## src/rtl/clk_pkg.sv

```systemverilog
// Shared constants, time-of-day record and display helper for the real-time clock.
// No ports: package imported by digital_clk_cfg.
package clk_pkg;

    localparam int unsigned SEC_MAX  = 59;
    localparam int unsigned MIN_MAX  = 59;
    localparam int unsigned HOUR_MAX = 23;
    localparam int unsigned SEC_W    = 6;
    localparam int unsigned MIN_W    = 6;
    localparam int unsigned HOUR_W   = 5;

    typedef struct packed {
        logic [HOUR_W-1:0] hour;
        logic [MIN_W-1:0]  min;
        logic [SEC_W-1:0]  sec;
    } clk_time_t;

    // 24-h internal hour to 12-h display hour: 0 -> 12, 13..23 -> 1..11.
    function automatic logic [HOUR_W-1:0] hour_12h(input logic [HOUR_W-1:0] h);
        if (h == '0) begin
            return HOUR_W'(12);
        end else if (h > HOUR_W'(12)) begin
            return h - HOUR_W'(12);
        end else begin
            return h;
        end
    endfunction

endpackage

```

## src/rtl/tick_prescaler.sv

```systemverilog
// One-second prescaler: counts 0..TICK_DIV-1 and flags the last count.
// Ports:
//   clk_i   - clock
//   reset_i - asynchronous active-high reset, clears the count
//   clear   - synchronous clear; also suppresses tick in the same cycle
//   tick    - high while the count sits at TICK_DIV-1 (and not cleared/reset)
module tick_prescaler #(
    parameter int unsigned TICK_DIV = 1
) (
    input  logic clk_i,
    input  logic reset_i,
    input  logic clear,
    output logic tick
);

    localparam int unsigned CntW   = (TICK_DIV > 1) ? $clog2(TICK_DIV) : 1;
    localparam logic [CntW-1:0] CntMax = CntW'(TICK_DIV - 1);

    logic [CntW-1:0] cnt_q, cnt_d;
    logic            wrap;

    always_comb begin
        wrap  = (cnt_q == CntMax);
        cnt_d = (clear || wrap) ? '0 : cnt_q + 1'b1;
        // Reset gating keeps tick low during reset even when TICK_DIV=1.
        tick  = wrap && !clear && !reset_i;
    end

    always_ff @(posedge clk_i or posedge reset_i) begin
        if (reset_i) begin
            cnt_q <= '0;
        end else begin
            cnt_q <= cnt_d;
        end
    end

endmodule

```

## src/rtl/digital_clk_cfg.sv

```systemverilog
// Settable 24-h real-time clock with 12/24-h display, load range checking and alarm.
// Ports:
//   clk_i, reset_i                  - clock, asynchronous active-high reset
//   Timeset, Hourset/Minset/Secset  - time load request and fields (24-h)
//   mode24_i                        - 1: 24-h display, 0: 12-h display
//   alarm_en_i, alarm_hour_i/min_i  - alarm enable and alarm time
//   sec_o, min_o, hour_o, pm_o      - displayed time and PM flag
//   tick_o                          - one-cycle pulse per second advance
//   alarm_o                         - one-cycle pulse after reaching alarm time
//   set_err_o                       - high in each cycle a load is rejected
module digital_clk_cfg
    import clk_pkg::*;
#(
    parameter int unsigned TICK_DIV   = 1,
    parameter int unsigned ALARM_EN_P = 1
) (
    input  logic              clk_i,
    input  logic              reset_i,
    input  logic              Timeset,
    input  logic [HOUR_W-1:0] Hourset,
    input  logic [MIN_W-1:0]  Minset,
    input  logic [SEC_W-1:0]  Secset,
    input  logic              mode24_i,
    input  logic              alarm_en_i,
    input  logic [HOUR_W-1:0] alarm_hour_i,
    input  logic [MIN_W-1:0]  alarm_min_i,
    output logic [SEC_W-1:0]  sec_o,
    output logic [MIN_W-1:0]  min_o,
    output logic [HOUR_W-1:0] hour_o,
    output logic              pm_o,
    output logic              tick_o,
    output logic              alarm_o,
    output logic              set_err_o
);

    clk_time_t time_q, time_d;
    logic      alarm_q, alarm_d;
    logic      tick;
    logic      load_valid;

    tick_prescaler #(
        .TICK_DIV (TICK_DIV)
    ) u_tick_prescaler (
        .clk_i   (clk_i),
        .reset_i (reset_i),
        .clear   (Timeset),
        .tick    (tick)
    );

    always_comb begin
        load_valid = (Hourset <= HOUR_W'(HOUR_MAX)) && (Minset <= MIN_W'(MIN_MAX)) &&
                     (Secset <= SEC_W'(SEC_MAX));
        time_d     = time_q;
        alarm_d    = 1'b0;
        if (Timeset) begin
            // Load wins over any coincident tick; a bad field rejects the whole load.
            if (load_valid) begin
                time_d = '{hour: Hourset, min: Minset, sec: Secset};
            end
        end else if (tick) begin
            if (time_q.sec == SEC_W'(SEC_MAX)) begin
                time_d.sec = '0;
                if (time_q.min == MIN_W'(MIN_MAX)) begin
                    time_d.min  = '0;
                    time_d.hour = (time_q.hour == HOUR_W'(HOUR_MAX)) ? '0
                                                                     : time_q.hour + 1'b1;
                end else begin
                    time_d.min = time_q.min + 1'b1;
                end
            end else begin
                time_d.sec = time_q.sec + 1'b1;
            end
            if (ALARM_EN_P != 0 && alarm_en_i && time_d.hour == alarm_hour_i &&
                time_d.min == alarm_min_i && time_d.sec == '0) begin
                alarm_d = 1'b1;
            end
        end
    end

    always_ff @(posedge clk_i or posedge reset_i) begin
        if (reset_i) begin
            time_q  <= '0;
            alarm_q <= 1'b0;
        end else begin
            time_q  <= time_d;
            alarm_q <= alarm_d;
        end
    end

    always_comb begin
        sec_o     = time_q.sec;
        min_o     = time_q.min;
        hour_o    = mode24_i ? time_q.hour : hour_12h(time_q.hour);
        pm_o      = (time_q.hour >= HOUR_W'(12));
        tick_o    = tick;
        alarm_o   = alarm_q;
        set_err_o = Timeset && !load_valid && !reset_i;
    end

endmodule

```

## config.mk

```make
export PLATFORM = asap7
export DESIGN_NAME = digital_clk_cfg
export DESIGN_NICKNAME = d
export VERILOG_FILES = /design/src/rtl/clk_pkg.sv /design/src/rtl/tick_prescaler.sv /design/src/rtl/digital_clk_cfg.sv
export SDC_FILE = /design/constraint.sdc
export NUM_CORES = 1
export LEC_CHECK = 0
export BUFFER_PORTS_ARGS = -buffer_cell BUFx2_ASAP7_75t_R
export CAP_MARGIN = 25
export CORE_MARGIN = 2
export CORE_UTILIZATION = 35
export CORNER = BC
export DETAILED_ROUTE_END_ITERATION = 10
export PLACE_DENSITY = 0.57
export SYNTH_ARGS = -nofsm -noshare
export SYNTH_HDL_FRONTEND = slang
export SYNTH_HIERARCHICAL = 1
export SYNTH_MINIMUM_KEEP_SIZE = 0
export SYNTH_SLANG_ARGS = --single-unit
```

## constraint.sdc

```tcl
# times in ps, capacitances in fF
create_clock -name clk_i -period 260 [get_ports clk_i]
set_input_delay 26 -clock clk_i [delete_from_list [all_inputs] [get_ports clk_i]]
set_output_delay 26 -clock clk_i [all_outputs]
set_load 1 [all_outputs]
```

Word level (Yosys, flattened, before mapping)
Cells that the tools add are included. Widths: inputs -> output; s select.

Bits in registers: 19. Input bits: 33. Output and inout port bits: 21. Word-level logic and storage cells: 58.

$add $sub $neg: 5. Magnitude comparators: 5. Eq/ne operators: 6. Muxes and demuxes: 19. Bitwise logic cells: 1. Reduce and logical (&&, ||, !) cells: 17.

Operators with widths (count): $mux 17 (3); $mux 11 (3); $mux 5 (5); $mux 6 (4); $add 6x1->6 const B (2); $eq 6x6->1 const B (2); $le 6x6->1 const B (2); $logic_and 1x1->1 (9); $eq 6x6->1 (1); $logic_not 6->1 (1); $add 5x1->5 const B (1); $eq 5x5->1 (1); $eq 5x5->1 const B (1); $ge 5x4->1 const B (1); $gt 5x4->1 const B (1); $le 5x5->1 const B (1); $logic_not 5->1 (1); $sub 5x4->5 const B (1); $mux 1 (4); $logic_not 1->1 (3); $ne 2x1->1 const B (1); $reduce_and 2->1 (1); $reduce_bool 2->1 (1); $add 1x1->1 const B (1); 2 further kinds (2).

Logic depth before layout (Yosys ltp)
Gate-level depths: netlist (run 1).

Word-level depth: 13. Depth in mapped cells: 7. Mapped depth without buffers: 6.

Hierarchy
The synthesis (run 1) kept the hierarchy.

By module, submodules not included: digital_clk_cfg (times used 1, cells each 236, area each 28.154 um^2, sequential area each 6.823 um^2); tick_prescaler (times used 1, cells each 1, area each 0.146 um^2, sequential area each 0.000 um^2).

Worst setup path before layout (run 1)
Ideal clock, no wire load.

Path type: reg2reg. Start: register time_q, in the netlist sec_o[0]. End: register alarm_q, in the netlist alarm_o. Setup time: 14.9 ps. Data arrival time: 227.7 ps. Slack: 17.3 ps. Cell stages (with the launch flop): 7. Clock period less this slack: 242.7 ps. Path through: DFFASRHQNx1 > OR4x1 > OR4x1 > OR3x1 > XNOR2x2 > AND5x1 > AND5x2.

Word-level cells in the longest chain between the ends: 11. Elaborated cells between the ends (all ways): 17.

Ends and longest elaborated chain: start, declared (line digital_clk_cfg.sv:36) `clk_time_t time_q, time_d;`; start signal, assigned (line digital_clk_cfg.sv:85) `time_q <= time_d;`; parallel branches: the longest is 7 deep, another holds $add 6x1->6; $logic_and 1x1->1 * (line digital_clk_cfg.sv:74) `time_d.min == alarm_min_i && time_d.sec == '0) begin`; $mux 1 * (line digital_clk_cfg.sv:73) `if (ALARM_EN_P != 0 && alarm_en_i && time_d.hour == alarm_hour_i &&`; $mux 1 * (line digital_clk_cfg.sv:60) `end else if (tick) begin`; $mux 1 * (line digital_clk_cfg.sv:55) `if (Timeset) begin`; named net alarm_d (line digital_clk_cfg.sv:37) `logic alarm_q, alarm_d;`; end signal, assigned (line digital_clk_cfg.sv:86) `alarm_q <= alarm_d;`; end, declared (line digital_clk_cfg.sv:37).

Mark *: on every way through the listed nets, which the timed path passes. The select of a mux whose other input is x is not followed. A chain may end at the register's enable or synchronous reset.

Final worst setup path (run 1)
Start: register time_q, in the netlist min_o[0]. End: register alarm_q, in the netlist alarm_o.

Word-level cells in the longest chain between the ends: 12. Elaborated cells between the ends (all ways): 15.

Ends and longest elaborated chain: parallel branches: the longest is 2 deep, another holds $add 6x1->6; $mux 11 * (line digital_clk_cfg.sv:61) `if (time_q.sec == SEC_W'(SEC_MAX)) begin`; $mux 11 * (line digital_clk_cfg.sv:60); $mux 11 * (line digital_clk_cfg.sv:55); $eq 5x5->1 (line digital_clk_cfg.sv:73); $logic_and 1x1->1 (line digital_clk_cfg.sv:73); $logic_and 1x1->1 * (line digital_clk_cfg.sv:73); $logic_and 1x1->1 * (line digital_clk_cfg.sv:74); $mux 1 * (line digital_clk_cfg.sv:73); $mux 1 * (line digital_clk_cfg.sv:60); $mux 1 * (line digital_clk_cfg.sv:55); named net alarm_d (line digital_clk_cfg.sv:37).

Marked as above.

==> run metrics, run 1 <==
sequential share of power=30.6%; Residual DRC=0; grt M4 use=2.02%; status=completed; CP arrival=262 ps; worst setup slack after layout=19.6 ps; GRT overflow=0; worst relative slew slack=63.0%; GR Util All Layers=5.39%; cell area after layout=33.7 um2; Post-Syn Instances=237; Comb power frac=58.0%; dominant synthesized flop cell=DFFASRHQNx1; max-cap violation count=0; CP endpoint kind=flop; DR pass1 iterations=3; slowest stage cell, crit path=DFFASRHQNx1; TritonCTS clock tree=done; Setup TNS=0 ps; max frequency=4.16 GHz; Final Hold Viols=0; first-pass GRT wire length=1.17 mm; FFs w/ async S/R, synth=100%; via count=2489; Area growth, synth to finish=18.9%; M2 WL=291 um; Initial Util=36.8%; Post-DRT Antenna Nets=0; Setup WS pre-CTS=24.5 ps; largest net degree at the start of global routing=22; Fin Clk Skew=2.79 ps; core area=77.0 um2; pwr dens=13000 nW/um2; Max VDD drop=2.54 mV; area of the die=169 um2; final cycle utilization of the critical path=92.4%; Layout Utilization=43.7%; Syn Area/Cell=0.119 um2; Leak Pwr=17.5 nW; drt first-iter violations=49; Ports=54; wire length on M3=344 um; Row Count=32; worst path bufs/invs=0; RSZ-0062 raised after global routing=false; Clk Latency, worst-skew pair=34 ps; crit path max fanout=6; internal cell power=256 uW; Final min period=240 ps; via/cell ratio=6.99; # diodes=0; library cells used by synthesis=37; root buf cell=BUFx2; CP startpoint kind=flop; WL M4=82 um; M2 GRT Util=12.4%; post-CTS sizing=0; nets=327; Cell Area, Synth=28.3 um2; count of warnings emitted by yosys=33; GPL Wtd Cong=0.581; vias in the first global route=2204; Die W=13.0 um; H-Tree Depth=1; wire per inst=2.13 um; Sink Count=18; gr busiest metal=M2; Net Switching=180 uW; placed instance area=33.4 um2; Post-DP HPWL=607 um; Worst Hold Class=in2reg; CP cell instances=OR2x2 > OR4x1 > OR3x1 > XNOR2x2 > AND5x1 > AND5x2; Max clock buf depth=2; number of synthesized register bits=18; post-synthesis sequential area ratio=24.1%; Max Slew Vio Count=0; routed wire length=757 um; Crit path largest cell delay=54 ps; Worst-Margin Slew=118 ps; number of setup buffers added after CTS=0; sw frac=41.3%; Setup Crit Path Kind=reg2reg; Worst path top cell family by delay=simple AND/OR/NAND/NOR gates; final setup fails=0; critical path required time=282 ps; clock share of power=11.5%; M3 Resource Use GR=10.1%; Tot Pwr=436 uW; Worst-path clk slew=24 ps; fraction of layout cells with a size suffix above 1=42.5%; total CTS buffers=3; count of buffers from port buffering=53; # hold bufs at CTS=0; die height=13.0 um
-- Yosys cell counts, drive strengths merged (2+ instances only) --
cell	instances	area [um2]
OR4	7	0.729
AND2	7	0.612
DFFASRHQN	18	6.82
NOR3	2	0.321
AND4	11	1.12
XOR2	6	0.962
AO22	9	1.18
INV	21	0.948
AND5	5	0.758
AOI21	3	0.350
OR3	12	1.09
BUF	32	2.57
AND3	7	0.627
NOR2	13	1.20
OA21	8	0.816
AO21	25	2.19
OA211	10	1.17
OAI21	9	1.05
OR2	7	0.612
XNOR2	8	1.28
NAND2	8	0.700
AO32	3	0.350
-- registers in the layout, indices dropped and copies added (netlist names) --
register,flops
alarm_o,1
min_o,6
sec_o,6
time_q,5
-- cells by family after synthesis --
family                 after synthesis  share of synthesized area [%]
flip-flops                          18                           24.1
AO/OA/AOI/OAI                       71                           27.5
buffers and inverters               53                           12.4
other                                1                          0.155
XOR/XNOR                            14                           7.93
AND/OR/NAND/NOR                     80                           27.9
-- per-layer routing --
metal | vias up | part of all wire (%)
M1 | 925 | -
M2 | 1349 | 38
M3 | 174 | 45
M4 | 41 | 11
M5 | 0 | 5.2
M6 | 0 | 0
M7 | - | 0
-- worst min-delay path, cell delays in order --
cell and delay [ps]:
BUFx2 10, AO21x1 13, AO21x1 13
-- placed cells by master, fill, tap and decap left out, types with 8 or more instances in the layout --
master,instances
BUFx2,56
AO21x1,25
INVx1,19
DFFASRHQNx1,18
TIEHIx1,18
BUFx3,14
NOR2x1,12
AND4x1,11
OR3x1,11
OA211x2,10
OAI21x1,9
AO22x1,9
OA21x2,8
NAND2x1,8
XNOR2x2,8
-- power by group through the flow --
stage                     Clock, mW  Combinational, mW  Sequential [mW]
after floorplan                   0              0.216            0.128
after global placement            0              0.254            0.136
after detailed placement          0              0.253            0.136
after CTS                    0.0498              0.254            0.133
after global routing         0.0525              0.266            0.135
final                        0.0501              0.253            0.133
-- layout make-up --
class / count / area (um2)
Sequential cell: 18 / 6.82
Clock buffer: 3 / 0.219
Tie cell: 18 / 0.787
Fill cell: 448 / 43.3
Timing Repair Buffer: 67 / 5.09
Tap cell: 64 / 1.87
Inverter: 21 / 0.948
Multi-Input combinational cell: 165 / 17.9
-- stage by stage --
stage,instances,hold slack [ps]
finish,356,13.8
floorplan,254,36.0
CTS,356,13.6
global placement,353,49.6
global route,356,13.5
detailed placement,353,50.7
-- worst paths after layout --
path                       slack [ps]                   end            startpoint  cells past startpoint
max                                20     alarm_o$_DFF_PP0_  min_o[0]$_DFFE_PP0P_                      6
min                                14  sec_o[1]$_DFFE_PP0P_             Secset[1]                      3
max reg2reg                        20     alarm_o$_DFF_PP0_  min_o[0]$_DFFE_PP0P_                      6
min reg2reg                        52  min_o[4]$_DFFE_PP0P_  min_o[4]$_DFFE_PP0P_                      1
max in group asynchronous         215     alarm_o$_DFF_PP0_               reset_i                      2
min in group asynchronous          22  sec_o[1]$_DFFE_PP0P_               reset_i                      2
Note: power is estimated with default switching activity, not from simulation.
==> run 2, diff against run 1 <==
--- a/config.mk
+++ b/config.mk
@@ -5,13 +5,14 @@
 export SDC_FILE = /design/constraint.sdc
 export NUM_CORES = 1
 export LEC_CHECK = 0
+export ABC_AREA = 1
 export BUFFER_PORTS_ARGS = -buffer_cell BUFx2_ASAP7_75t_R
 export CAP_MARGIN = 25
 export CORE_MARGIN = 2
 export CORE_UTILIZATION = 35
 export CORNER = BC
 export DETAILED_ROUTE_END_ITERATION = 10
-export PLACE_DENSITY = 0.57
+export PLACE_DENSITY = 0.55
 export SYNTH_ARGS = -nofsm -noshare
 export SYNTH_HDL_FRONTEND = slang
 export SYNTH_HIERARCHICAL = 1
==> run metrics, run 2 <==
status=completed (unchanged); RSZ-0062 raised after global routing=false (unchanged); commonest non-fill, non-tap cell in the layout=BUFx2 (unchanged); Row Count=36 (was 32); H-Tree Depth=1 (unchanged); Worst-path clk slew=26 ps (was 24 ps); Post-Syn Instances=306 (was 237); Fin Clk Skew=3.09 ps (was 2.79 ps); commonest cells in the synthesized netlist=INVx1, NOR2x1, NAND2x1 (was BUFx2, AO21x1, INVx1); count of warnings emitted by yosys=33 (unchanged); via/cell ratio=6.14 (was 6.99); first-pass GRT wire length=1.30 mm (was 1.17 mm); # hold bufs at CTS=0 (unchanged); Setup TNS=0 ps (unchanged); library cells used by synthesis=31 (was 37); max-cap violation count=0 (unchanged); critical path required time=284 ps (was 282 ps); worst relative slew slack=78.3% (was 63.0%); Clk Latency, worst-skew pair=35 ps (was 34 ps); Area growth, synth to finish=16.2% (was 18.9%); Max VDD drop=3.02 mV (was 2.54 mV); R2R cell count=12 (was 6); Die W=13.9 um (was 13.0 um); WHS Path Cells=3 (unchanged); CP endpoint kind=flop (unchanged); GPL Wtd Cong=0.544 (was 0.581); Worst Hold Class=in2reg (unchanged); largest net degree at the start of global routing=20 (was 22); number of synthesized register bits=18 (unchanged); wire per inst=1.88 um (was 2.13 um); Max clock buf depth=2 (unchanged); top-count cell post-synth=INVx1 (was BUFx2); final setup fails=0 (unchanged); drt first-iter violations=20 (was 49); CP startpoint kind=flop (unchanged); number of setup buffers added after CTS=0 (unchanged); total CTS buffers=3 (unchanged); Initial Util=36.1% (was 36.8%); dominant synthesized flop cell=DFFASRHQNx1 (unchanged); Yosys top cell area share=19.8% (was 24.1%); pwr dens=12900 nW/um2 (was 13000 nW/um2); vias in the first global route=2512 (was 2204); nets=398 (was 327); reg2reg setup slack=19 ps (was 20 ps); Residual DRC=0 (unchanged); TritonCTS clock tree=done (unchanged); Cell Area, Synth=34.5 um2 (was 28.3 um2); final cycle utilization of the critical path=92.6% (was 92.4%); die height=13.9 um (was 13.0 um); via count=2672 (was 2489); dominant cell type by area after synthesis=DFFASRHQNx1 (unchanged); area of the die=194 um2 (was 169 um2); largest cells by area after synthesis=DFFASRHQNx1, OAI21x1, NOR2x1 (was DFFASRHQNx1, AO21x1, BUFx2); Ports=54 (unchanged); dpl cells=432 (was 353); Final Hold Viols=0 (unchanged); Max Slew Vio Count=0 (unchanged); most frequent cells in the layout=BUFx2, INVx1, NOR2x1 (was BUFx2, AO21x1, INVx1); crit path max fanout=12 (was 6); Worst-Margin Slew=69.3 ps (was 118 ps); core area=95.5 um2 (was 77.0 um2); Leak Pwr=19.9 nW (was 17.5 nW); Post-DP HPWL=689 um (was 607 um); post-CTS sizing=0 (unchanged); GRT overflow=0 (unchanged); CP arrival=264 ps (was 262 ps); FFs w/ async S/R, synth=100% (unchanged); fraction of layout cells with a size suffix above 1=30.6% (was 42.5%); Final min period=241 ps (was 240 ps); Syn Area/Cell=0.113 um2 (was 0.119 um2); post-synthesis sequential area ratio=19.8% (was 24.1%); DR pass1 iterations=3 (unchanged); max frequency=4.15 GHz (was 4.16 GHz); Sink Count=18 (unchanged); routed wire length=817 um (was 757 um); Setup Crit Path Kind=reg2reg (unchanged); Post-DRT Antenna Nets=0 (unchanged); GR Util All Layers=5.14% (was 5.39%); count of buffers from port buffering=53 (unchanged); # diodes=0 (unchanged); root buf cell=BUFx2 (unchanged); Finished Layout Cells=435 (was 356)
-- run 2: changes by cell type in the layout (fill, tap and decap cells not counted), moves of 10 or more --
cell / delta
INVx1: +24
NAND3x1: +10
OAI21x1: +17
AOI21x1: +17
NAND2x1: +23
NOR2x1: +21
-- run 2: kinds of logic (layout without fill, tap and decap cells) --
family | count (synthesis) | after routing | share of synthesized area [%]
compound gates | 89 | 89 | 29.0
flops | 18 | 18 | 19.8
buf+inv | 79 | 119 | 14.0
xor+xnor | 3 | 3 | 1.44
simple gates | 116 | 116 | 35.7
other cells | 1 | 18 | 0.127
-- run 2: per-layer routing --
metal	global-route usage [%]	routed length, um	up-vias
M7	0	0	-
M6	0	0	0
M5	1.66	44	0
M4	1.75	67	34
M3	10.5	398	124
M2	10.9	306	1444
M1	-	-	1070
-- run 2: power breakdown --
group          total (mW)  leakage (nW)  internal [mW]  switching [mW]
sequential          0.151          2.10          0.113          0.0387
clock              0.0513         0.130         0.0158          0.0354
combinational       0.313          17.7          0.134           0.179
total               0.516          19.9          0.263           0.253
-- run 2: path summary, 6_finish.rpt --
| kind | startpoint | to |
|---|---|---|
| max in group asynchronous | reset_i | min_o[1]$_DFFE_PP0P_ |
| min | Hourset[0] | time_q[12]$_DFFE_PP0P_ |
| max reg2reg | sec_o[3]$_DFFE_PP0P_ | alarm_o$_DFF_PP0_ |
| max | sec_o[3]$_DFFE_PP0P_ | alarm_o$_DFF_PP0_ |
| min in group asynchronous | reset_i | time_q[14]$_DFFE_PP0P_ |
| min reg2reg | time_q[13]$_DFFE_PP0P_ | time_q[13]$_DFFE_PP0P_ |
-- run 2: area by class of cell --
cell class / instances / area (um2)
fillers: 538 / 55.4
multi-input cells: 208 / 22.8
flip-flops and latches: 18 / 6.82
repair buffers: 68 / 5.18
inverters: 48 / 2.20
well taps: 72 / 2.10
tie cells: 18 / 0.787
clock buffers: 3 / 0.219
-- run 2: per-stage QoR --
stage | area [um2] | worst slack [ps] | hold WS, ps | power, mW | util [%]
after CTS | 40.1 | 18.2 | 1.55 | 0.521 | 42.0
after global routing | 40.1 | 10.8 | 1.13 | 0.540 | 42.0
final | 40.1 | 19.2 | 1.88 | 0.516 | 42.0
after global placement | 39.9 | 23.1 | 41.9 | 0.470 | 41.8
after detailed placement | 39.9 | 20.5 | 40.7 | 0.471 | 41.8
after floorplan | 35.3 | 32.3 | 27.7 | 0.428 | -
-- run 2: worst max-delay path, stage by stage, from the launching register on --
cell and delay (ps):
DFFASRHQNx1 64, NOR2x2 20, NAND2x2 14, NOR2x2 12, BUFx3 26, NAND2x1 15, NOR2x1 13, NOR2x1 13
OAI21x1 12, NAND2x1 8, NOR2x1 9, NAND2x1 10, NOR2x2 8
==> run 3, diff against run 2 <==
--- a/config.mk
+++ b/config.mk
@@ -8,11 +8,14 @@
 export ABC_AREA = 1
 export BUFFER_PORTS_ARGS = -buffer_cell BUFx2_ASAP7_75t_R
 export CAP_MARGIN = 25
+export CELL_PAD_IN_SITES_DETAIL_PLACEMENT = 1
+export CELL_PAD_IN_SITES_GLOBAL_PLACEMENT = 1
 export CORE_MARGIN = 2
 export CORE_UTILIZATION = 35
 export CORNER = BC
 export DETAILED_ROUTE_END_ITERATION = 10
-export PLACE_DENSITY = 0.55
+export HOLD_SLACK_MARGIN = 6.0
+export PLACE_DENSITY = 0.69
 export SYNTH_ARGS = -nofsm -noshare
 export SYNTH_HDL_FRONTEND = slang
 export SYNTH_HIERARCHICAL = 1
==> run metrics, run 3 (synthesized netlist as in run 2, its figures left out) <==
Sink Count=18 (unchanged); multi-input logic area=22.8 um2 (unchanged); Worst-path clk slew=28 ps (was 26 ps); CP startpoint kind=flop (unchanged); Row Count=36 (unchanged); Tot Pwr=540 uW (was 516 uW); status=completed (unchanged); final cycle utilization of the critical path=92.7% (was 92.6%); # diodes=0 (unchanged); largest net degree at the start of global routing=20 (unchanged); cell area after layout=41.0 um2 (was 40.1 um2); GPL Wtd Cong=0.552 (was 0.544); Fin Clk Skew=3.08 ps (was 3.09 ps); worst flop-to-flop path startpoint=sec_o[3]$_DFFE_PP0P_ (unchanged); Worst R2R End=alarm_o$_DFF_PP0_ (unchanged); placed instance area=39.9 um2 (about the same); Post-DRT Antenna Nets=0 (unchanged); CP endpoint kind=flop (unchanged); root buf cell=BUFx2 (unchanged); H-Tree Depth=1 (unchanged); crit path max fanout=10 (was 12); Ports=54 (unchanged); via count=2751 (was 2672); Leak Pwr=20.5 nW (was 19.9 nW); most frequent cells in the layout=BUFx2, INVx1, NOR2x1 (unchanged); max-cap violation count=0 (unchanged); Max VDD drop=2.81 mV (was 3.02 mV); TritonCTS clock tree=done (unchanged); DR pass1 iterations=3 (unchanged); Max clock buf depth=2 (unchanged); via/cell ratio=6.18 (was 6.14); pwr dens=13200 nW/um2 (was 12900 nW/um2); RSZ-0062 raised after global routing=false (unchanged); total CTS buffers=3 (unchanged); fraction of layout cells with a size suffix above 1=32.4% (was 30.6%); die height=13.9 um (unchanged); Worst-Margin Slew=70.0 ps (was 69.3 ps); area of the die=194 um2 (unchanged); Setup Crit Path Kind=reg2reg (unchanged); Residual DRC=0 (unchanged); core area=95.5 um2 (unchanged); wire per inst=2.02 um (was 1.88 um); Fill cells=682 (was 538); Post-DP HPWL=751 um (was 689 um); vias in the first global route=2812 (was 2512); GR Util All Layers=5.67% (was 5.14%); Final min period=241 ps (about the same); Max Slew Vio Count=0 (unchanged); final hold slack=9.05 ps (was 1.88 ps); Final Hold Viols=0 (unchanged); commonest non-fill, non-tap cell in the layout=BUFx2 (unchanged); Setup TNS=0 ps (unchanged); Area growth, synth to finish=18.8% (was 16.2%); worst relative slew slack=78.1% (was 78.3%); Worst Hold Class=in2async (was in2reg); Clk Latency, worst-skew pair=35 ps (about the same); final setup fails=0 (unchanged); Die W=13.9 um (unchanged); reg2reg setup slack=19 ps (about the same); max frequency=4.15 GHz (about the same); first-pass GRT wire length=1.43 mm (was 1.30 mm); GRT overflow=0 (unchanged); critical path required time=283 ps (was 284 ps); count of buffers from port buffering=53 (unchanged); drt first-iter violations=45 (was 20); nets=407 (was 398); R2R cell count=11 (was 12); CP arrival=264 ps (about the same); Register Area=6.82 um2 (unchanged); routed wire length=898 um (was 817 um); Initial Util=36.1% (unchanged)
==> run 3: changes by cell type in the layout (fill, tap and decap cells not counted) <==
cell,previous run,this run
BUFx6f,0,1
BUFx2,56,66
BUFx8,0,1
BUFx3,15,13
==> run 3: layout make-up <==
class	count	share of cell area, %
Tie cell	18	1.92
Sequential cell	18	16.6
Inverter	48	5.37
Timing Repair Buffer	77	14.3
Tap cell	72	5.12
Multi-Input combinational cell	208	55.7
Clock buffer	4	0.960
==> run 3: through the flow <==
stage	cells	worst slack (ps)	util, %
after floorplan	323	32.3	-
after global placement	431	25.2	41.7
final	445	19.1	42.9
after CTS	445	17.2	42.9
after global routing	445	8.67	42.9
after detailed placement	431	22.7	41.7
==> run 3: critical path: stages (launching register included) <==
cell and delay, ps:
DFFASRHQNx1 65, NOR2x2 20, NAND2x2 18, NOR2x2 13
NAND2x2 28, NOR2x2 13, INVx1 9, NAND2x1 11
XNOR2x1 18, NOR2x1 10, NAND2x1 10, NOR2x2 8
==> run 3: metal layers <==
metal / GRT usage [%] / wire length (um) / up-vias
M1: - / - / 1087
M2: 11.9 / 347 / 1524
M3: 11.9 / 452 / 103
M4: 1.71 / 57 / 37
M5: 1.98 / 41 / 0
M6: 0 / 0 / 0
M7: 0 / 0 / -
==> run 3: how the worst max path moves through the flow <==
| stage | slack [ps] | end | start |
|---|---|---|---|
| final | 19 | alarm_o$_DFF_PP0_ | sec_o[3]$_DFFE_PP0P_ |
| after global routing | 9 | hour_o[2] | time_q[15]$_DFFE_PP0P_ |
| after CTS | 17 | hour_o[2] | time_q[15]$_DFFE_PP0P_ |
| after detailed placement | 23 | alarm_o$_DFF_PP0_ | sec_o[3]$_DFFE_PP0P_ |
| after global placement | 25 | alarm_o$_DFF_PP0_ | sec_o[3]$_DFFE_PP0P_ |
| after floorplan | 32 | alarm_o$_DFF_PP0_ | sec_o[1]$_DFFE_PP0P_ |
==> run 3: what timing repair did <==
action | CTS | global route
setup buffers | 0 | 0
setup endpoints to repair | 0 | 0
gates resized for setup | 0 | 0
hold buffers | 10 | 0
endpoints found under the hold margin | 10 | 0
==> run 3: report_power, final <==
group	switching, mW	internal [mW]
combinational	0.181	0.135
clock	0.0381	0.0330
sequential	0.0400	0.113
